## src/rtl/mult_4_bit_seq.sv

```systemverilog
// Sequential shift-add unsigned multiplier: WIDTH add-shift steps per product,
// with back-to-back restart from DONE and fully asynchronous clear.
module mult_4_bit_seq #(
  parameter int WIDTH = 4
) (
  input  logic               clk,
  input  logic               rst_n,
  input  logic               start,
  input  logic [WIDTH-1:0]   a,
  input  logic [WIDTH-1:0]   b,
  output logic               busy,
  output logic               done,
  output logic [2*WIDTH-1:0] product
);

  localparam int CNT_W = $clog2(WIDTH) + 1;

  typedef enum logic [1:0] {
    ST_IDLE = 2'd0,
    ST_CALC = 2'd1,
    ST_DONE = 2'd2
  } state_e;

  state_e             state_q, state_d;
  logic [WIDTH-1:0]   mcand_q, mcand_d;
  logic [2*WIDTH-1:0] acc_q, acc_d;
  logic [CNT_W-1:0]   cnt_q, cnt_d;
  logic [2*WIDTH-1:0] product_q, product_d;
  logic               busy_q, busy_d;
  logic               done_q, done_d;

  logic               accept_s;
  logic               last_step_s;
  logic [WIDTH:0]     sum_s;
  logic [2*WIDTH-1:0] step_s;

  assign accept_s    = start && ((state_q == ST_IDLE) || (state_q == ST_DONE));
  assign last_step_s = (state_q == ST_CALC) && (cnt_q == CNT_W'(WIDTH - 1));

  // State register
  always_ff @(posedge clk or negedge rst_n) begin
    if (!rst_n) begin
      state_q <= ST_IDLE;
    end else begin
      state_q <= state_d;
    end
  end

  // Next-state logic
  always_comb begin
    state_d = state_q;
    case (state_q)
      ST_IDLE: begin
        if (start) state_d = ST_CALC;
        else       state_d = ST_IDLE;
      end
      ST_CALC: begin
        if (last_step_s) state_d = ST_DONE;
        else             state_d = ST_CALC;
      end
      ST_DONE: begin
        if (start) state_d = ST_CALC;
        else       state_d = ST_IDLE;
      end
      default: state_d = ST_IDLE;
    endcase
  end

  // Status outputs decoded from the upcoming state so they register in step with it
  always_comb begin
    busy_d = 1'b0;
    done_d = 1'b0;
    case (state_d)
      ST_IDLE: begin busy_d = 1'b0; done_d = 1'b0; end
      ST_CALC: begin busy_d = 1'b1; done_d = 1'b0; end
      ST_DONE: begin busy_d = 1'b0; done_d = 1'b1; end
      default: begin busy_d = 1'b0; done_d = 1'b0; end
    endcase
  end

  // One add-shift step; the adder carry becomes the new accumulator MSB
  always_comb begin
    if (acc_q[0]) begin
      sum_s = {1'b0, acc_q[2*WIDTH-1:WIDTH]} + {1'b0, mcand_q};
    end else begin
      sum_s = {1'b0, acc_q[2*WIDTH-1:WIDTH]};
    end
    step_s = {sum_s, acc_q[WIDTH-1:1]};
  end

  // Datapath next-state: capture on accepted start, step in CALC, else hold
  always_comb begin
    mcand_d   = mcand_q;
    acc_d     = acc_q;
    cnt_d     = cnt_q;
    product_d = product_q;
    if (accept_s) begin
      mcand_d = a;
      acc_d   = {{WIDTH{1'b0}}, b};
      cnt_d   = {CNT_W{1'b0}};
    end else if (state_q == ST_CALC) begin
      acc_d = step_s;
      cnt_d = cnt_q + CNT_W'(1);
      if (last_step_s) begin
        product_d = step_s;
      end else begin
        product_d = product_q;
      end
    end else begin
      acc_d = acc_q;
      cnt_d = cnt_q;
    end
  end

  // Datapath and output registers
  always_ff @(posedge clk or negedge rst_n) begin
    if (!rst_n) begin
      mcand_q   <= {WIDTH{1'b0}};
      acc_q     <= {(2*WIDTH){1'b0}};
      cnt_q     <= {CNT_W{1'b0}};
      product_q <= {(2*WIDTH){1'b0}};
      busy_q    <= 1'b0;
      done_q    <= 1'b0;
    end else begin
      mcand_q   <= mcand_d;
      acc_q     <= acc_d;
      cnt_q     <= cnt_d;
      product_q <= product_d;
      busy_q    <= busy_d;
      done_q    <= done_d;
    end
  end

  assign busy    = busy_q;
  assign done    = done_q;
  assign product = product_q;

endmodule
```

## config.mk

```make
export PLATFORM = asap7
export DESIGN_NAME = mult_4_bit_seq
export DESIGN_NICKNAME = d
export VERILOG_FILES = /design/src/rtl/mult_4_bit_seq.sv
export SDC_FILE = /design/constraint.sdc
export NUM_CORES = 1
export LEC_CHECK = 0
export BUFFER_PORTS_ARGS = -buffer_cell BUFx2_ASAP7_75t_R
export CAP_MARGIN = 30
export CORE_MARGIN = 0.5
export CORE_UTILIZATION = 40
export CORNER = WC
export DETAILED_ROUTE_END_ITERATION = 12
export PLACE_DENSITY = 0.6
export SYNTH_ARGS = -nofsm -noshare
export SYNTH_HDL_FRONTEND = slang
export SYNTH_SLANG_ARGS = --single-unit
```

## constraint.sdc

```tcl
# times in ps, capacitances in fF
create_clock -name clk -period 1156 [get_ports clk]
set_clock_uncertainty 20 [all_clocks]
set_input_delay 57.8 -clock clk [delete_from_list [all_inputs] [get_ports clk]]
set_output_delay 57.8 -clock clk [all_outputs]
set_load 10 [all_outputs]
```

==> results of run 1 <==
[cell families after synthesis]
logic type / Yosys count / share of synthesized area [%]
flops: 25 / 48.7
simple gates: 40 / 18.9
compound gates: 33 / 18.5
xor+xnor: 4 / 3.30
other cells: 1 / 0.225
fa+ha+maj: 3 / 2.40
buf+inv: 30 / 8.01
[cell usage in the layout (no fill, tap or decap)]
master | netlist | layout
NOR3x1 | 1 | 1
NOR2x1 | 4 | 4
BUFx10 | 0 | 1
FAx1 | 1 | 1
XOR2x2 | 1 | 1
AO21x1 | 10 | 10
NAND2x1 | 10 | 10
OR4x1 | 1 | 1
AO32x1 | 4 | 4
OR3x1 | 3 | 3
INVx1 | 22 | 22
AO221x1 | 1 | 1
OAI21x1 | 5 | 5
AND5x1 | 1 | 1
OA21x2 | 7 | 7
OR2x2 | 2 | 2
OR5x1 | 2 | 2
DFFASRHQNx1 | 25 | 25
AND2x2 | 11 | 11
OA211x2 | 4 | 4
BUFx2 | 7 | 29
AND3x1 | 5 | 5
TIEHIx1 | 1 | 25
XNOR2x2 | 3 | 3
MAJx2 | 2 | 2
AOI211x1 | 1 | 1
OA222x2 | 1 | 1
[state kept, by name, indices dropped and copies added, names as in the netlist]
name     count
acc_q        8
cnt_q        3
busy         1
product      8
done         1
mcand_q      4
[synth_stat cells, types with 4 or more instances]
library cell | count | area (um^2)
AND2x2 | 11 | 0.962
AND3x1 | 5 | 0.437
AO21x1 | 10 | 0.875
AO32x1 | 4 | 0.467
BUFx2 | 7 | 0.510
DFFASRHQNx1 | 25 | 9.48
INVx1 | 22 | 0.962
NAND2x1 | 10 | 0.875
NOR2x1 | 4 | 0.350
OA211x2 | 4 | 0.467
OA21x2 | 7 | 0.714
OAI21x1 | 5 | 0.583
[worst reg2reg max path: stages, from the launching register on]
cell	delay, ps
DFFASRHQNx1	148
INVx1	49
OR5x1	138
INVx1	69
AO21x1	40
[cell type report]
| class | count | area, um^2 | share of cell area, % |
|---|---|---|---|
| tap | 50 | 1.46 | 6.15 |
| sequential | 25 | 9.48 | 40.0 |
| clock buffer | 4 | 0.423 | 1.78 |
| tie | 25 | 1.09 | 4.62 |
| inverter | 22 | 0.962 | 4.06 |
| timing repair buffer | 26 | 1.90 | 8.00 |
| multi-input combinational | 80 | 8.38 | 35.4 |
[timing repair]
action                                  in CTS  in global routing
endpoints found under the setup margin       0                  0
hold buffers                                 5                  1
endpoints found under the hold margin       29                  1
[metal layers]
metal / GRT usage (%) / share of wire, %
M7: 0 / 0
M6: 0 / 0
M5: 2.31 / 2.6
M4: 1.66 / 5.6
M3: 15.2 / 51
M2: 17.0 / 40
[where the power goes]
group	switching, uW	internal (uW)
Sequential	9.69	32.9
Clock	6.13	4.95
Combinational	38.5	31.5
[through the flow]
stage | area, um^2 | setup WS [ps] | utilization [%] | hold slack [ps]
2_1_floorplan | 20.5 | 731 | - | 9.55
3_3_place_gp | 22.8 | 692 | 48.9 | 63.3
3_5_place_dp | 22.8 | 681 | 48.9 | 63.7
4_1_cts | 23.6 | 666 | 50.6 | 0.706
5_1_grt | 23.7 | 648 | 50.8 | 1.21
6_report | 23.7 | 666 | 50.8 | -1.67
[how the worst max path moves through the flow]
stage / startpoint / endpoint / slack [ps] / depth (start not counted)
after floorplan: mcand_q[0]$_DFFE_PN0P_ / acc_q[5]$_DFFE_PN0P_ / 731 / 7
final: done$_DFF_PN0_ / product[5]$_DFFE_PN0P_ / 666 / 4
after global routing: done$_DFF_PN0_ / product[5]$_DFFE_PN0P_ / 648 / 4
after CTS: done$_DFF_PN0_ / product[5]$_DFFE_PN0P_ / 666 / 4
after detailed placement: done$_DFF_PN0_ / product[5]$_DFFE_PN0P_ / 681 / 4
after global placement: done$_DFF_PN0_ / product[5]$_DFFE_PN0P_ / 692 / 4
==> out/metrics.cfg, run 1 <==
[status]
status=complete, but fails checks
violations=hold timing

[floorplan]
ios=21
fp-row-count=25
die_h_um=7.98
start_util_pct=41.7
die-area_um2=63.6
die_w_um=7.98
core_area_um2=46.7

[placement]
dp_hpwl_um=261
place_congestion=0.487
io_buffers=20
dp_cells=222

[critical_path]
crit_path_top_delay_cell=DFFASRHQNx1
worstPathCellList=INVx1 -> OR5x1 -> INVx1 -> AO21x1
path_class=reg -> reg
r2r_slack_ps=666
cp.required_ps=1185
cp.arrival_ps=519
rr_worst_depth=4
worst_setup_path_start_kind=flip-flop
cpMostUsedCell=INVx1
r2r-end=product[5]$_DFFE_PN0P_
worst-path-buf-inv=2
crit_path_end_kind=flip-flop
timing.rr.start=done$_DFF_PN0_
critPathMaxStageDelay_ps=148
cp_top_family=flip-flops
crit_fanout=14

[synthesis]
yosys_warnings=1
ys.flop_type=DFFASRHQNx1
synthArstFlopShare_pct=100
synthCells=136
yosysSeqAreaShare_pct=48.7
synth_area_um2=19.5
syn_avg_cell_area_um2=0.143
synth_cell_type_count=27
synth_seq_cells=25

[cells_and_area]
syn_to_final_growth_pct=21.7
nNetsFinal=195
fillers=268
antenna_cells=0
drive_above_1_share_pct=33.5
finalNonFillerCells=232

[global_routing]
grt_pass1_wl_um=561
track_usage_pct=7.43
grt_overflow=0
grt_pass1_vias=1280
grt_max_degree=26

[clocking]
cts.htree.levels=1
clock_latency_ps=76
cts.sink_count=25
postCtsSetupBuffers=0
cts_resized=0
cts_inserted_buffers=3
cts_tree=done
cts_buffer_depth=2
clockRootBuffer=BUFx2
path_clk_slew_ps=69

[timing]
finalSetupTns_ps=0
fmax_ghz=2.04
setup_viol=0
min_period_ps=490
slew_violations=0
relSlewSlack_pct=47.8
grt_setup_unrepaired=false
tightest_slew_ps=167
finalCritPeriodShare_pct=42.4
hold_ws_ps=-1.67
final_hold_viol_count=6

[detailed_routing]
routedWlPerCell_um=1.47
wl_m4_um=19
routed_wl_um=340
drc=0
wl_m2_um=136
drt_iter0_drc=41
viasPerCell=5.71
vias=1324
drt_first_pass_iters=3
drtAntennaViolNets=0
wl_m3_um=175

[power]
total_leakage_power_uw=0.202
power_uw=124
vdd_ir_drop_max_mv=0.882
power.density_nw_per_um2=5230

[flow_run]
cap_violations=0

[worst_hold_path]
hold_path_class=in -> async

No activity file was read; power rests on OpenSTA's default activity.
==> inputs of run 2 (changes only) <==
Settings changed: PLACE_DENSITY 0.6 to 0.62.
Clock period 1156 ps to 450 ps, I/O delays scaled along.
==> run 2 against run 1 <==
Against the previous run:
- the run now ends clean
- die area unchanged
- maximum frequency increased by 17%
- sequential power increased by 140%
- critical endpoint is now product[6]$_DFFE_PN0P_
- flip-flop and latch count unchanged
- highest routed layer unchanged
- register-to-register slack got worse by 640 ps
==> out/metrics.cfg, run 2 (synthesis gave the netlist of run 1 again) <==
[clocking]
path_clk_slew_ps=71  ; +2 ps
cts_buffer_depth=2  ; unchanged
cts.htree.levels=1  ; unchanged
clockRootBuffer=BUFx2
cts.sink_count=25  ; unchanged
cts_tree=done
cts_inserted_buffers=3  ; unchanged
clock_latency_ps=77  ; about the same
cts_resized=0  ; unchanged

[timing]
min_period_ps=420  ; -70.1 ps
tightest_slew_ps=177  ; +9.47 ps
setup_viol=0  ; unchanged
slew_violations=0  ; unchanged
grt_setup_unrepaired=false
final_hold_viol_count=0  ; -6
finalCritPeriodShare_pct=93.3  ; +51 points
finalSetupTns_ps=0  ; unchanged
fmax_ghz=2.38  ; +17%
relSlewSlack_pct=44.8  ; -3.0 points

[placement]
place_congestion=0.480  ; -1.5%
io_buffers=20  ; unchanged
dp_hpwl_um=270  ; +3.5%

[cells_and_area]
fillers=267  ; -0.37%
final_common_cell=BUFx2
multi_input_area_um2=8.38  ; unchanged
nNetsFinal=221  ; +13%
register_area_um2=9.48  ; unchanged
drive_above_1_share_pct=41.8  ; +8.3 points
syn_to_final_growth_pct=31.5
final_cell_mix=55 x BUFx2, 25 x DFFASRHQNx1, 25 x TIEHIx1
antenna_cells=0  ; unchanged

[detailed_routing]
routed_wl_um=362  ; +6.5%
drc=0  ; unchanged
viasPerCell=5.74  ; +0.52%
drtAntennaViolNets=0  ; unchanged
drt_iter0_drc=53  ; +29%
drt_first_pass_iters=4  ; +1
vias=1480  ; +12%
routedWlPerCell_um=1.40  ; -4.3%

[global_routing]
grt_overflow=0  ; unchanged
track_usage_pct=7.84  ; +0.41 points
use_m4_pct=1.38  ; -0.28 points
grt_use_m3_pct=16.0  ; +0.74 points
top_usage_layer=M2
grt_pass1_wl_um=594  ; +5.9%
grtUsagem2_pct=18.2  ; +1.2 points
grt_max_degree=26  ; unchanged
grt_pass1_vias=1408  ; +10%

[critical_path]
path_class=reg -> reg
crit_fanout=6  ; -8
worst_setup_path_start_kind=flip-flop
timing.rr.start=acc_q[6]$_DFFE_PN0P_
startpoint=acc_q[6]$_DFFE_PN0P_
cp.arrival_ps=450  ; -69 ps
cp.required_ps=480  ; -705 ps
r2r_slack_ps=30  ; -636 ps
crit_path_end_kind=flip-flop
r2r-end=product[6]$_DFFE_PN0P_
crit_path_end=product[6]$_DFFE_PN0P_
rr_worst_depth=4  ; unchanged

[status]
status=finished clean

[flow_run]
cap_violations=0  ; unchanged

[floorplan]
ios=21  ; unchanged
die_w_um=7.98  ; unchanged
fp-row-count=25  ; unchanged
start_util_pct=41.7  ; unchanged
core_area_um2=46.7  ; unchanged
die-area_um2=63.6  ; unchanged
die_h_um=7.98  ; unchanged

[power]
power_uw=331  ; +170%
vdd_ir_drop_max_mv=2.66  ; +200%
total_leakage_power_uw=0.229  ; +14%
power.density_nw_per_um2=12900  ; +150%

[worst_hold_path]
hold_path_class=in -> reg

-- run 2: cell type report --
| type | instances | share of cell area, % |
|---|---|---|
| Sequential cell | 25 | 37.0 |
| Multi-Input combinational cell | 80 | 32.8 |
| Timing Repair Buffer | 52 | 14.8 |
| Tap cell | 50 | 5.70 |
| Tie cell | 25 | 4.27 |
| Inverter | 22 | 3.76 |
| Clock buffer | 4 | 1.65 |
-- run 2: worst min-delay path by stage --
stage | slack, ps | to | startpoint | cells after the start
CTS | 0.3 | mcand_q[2]$_DFFE_PN0P_ | a[2] | 4
global route | 1 | cnt_q[0]$_DFFE_PN0P_ | start | 4
global placement | 39 | acc_q[2]$_DFFE_PN0P_ | b[2] | 2
detailed placement | 40 | acc_q[2]$_DFFE_PN0P_ | b[2] | 2
floorplan | -26 | acc_q[0]$_DFFE_PN0P_ | rst_n | 0
finish | 1 | acc_q[7]$_DFFE_PN0P_ | start | 4
-- run 2: repair_timing --
item                                   4_1_cts  5_1_grt
hold buffers                                23        2
setup buffers                                0        0
endpoints found under the hold margin       33        2
-- run 2: metal layers --
metal  wire, um  part of all wire [%]
M5           11                   3.0
M2          144                    40
M6            0                     0
M4           21                   5.8
M3          185                    51
M7            0                     0
-- run 2: power by group --
group	total (uW)	switching (uW)	internal, uW	leakage, uW
clock	28.8	16.0	12.7	0.00707
combinational	198	108	90.0	0.164
sequential	104	19.1	84.6	0.0584
-- run 2: metrics by stage --
| step | setup WS, ps | instance area, um^2 | hold slack [ps] | utilization [%] | std cells |
|---|---|---|---|---|---|
| 2_1_floorplan | 25.0 | 20.5 | -25.7 | - | 160 |
| 6_report | 30.0 | 25.6 | 1.49 | 54.8 | 258 |
| 3_5_place_dp | 34.9 | 23.3 | 40.4 | 50.0 | 229 |
| 5_1_grt | 18.4 | 25.6 | 1.40 | 54.8 | 258 |
| 3_3_place_gp | 41.9 | 23.3 | 39.1 | 50.0 | 229 |
| 4_1_cts | 27.8 | 25.4 | 0.264 | 54.5 | 256 |
-- run 2: worst max-delay path, stage by stage, from the launching register on --
cell and delay, ps:
DFFASRHQNx1 134, OA211x2 68, OR5x1 87, OA211x2 64
AOI211x1 21
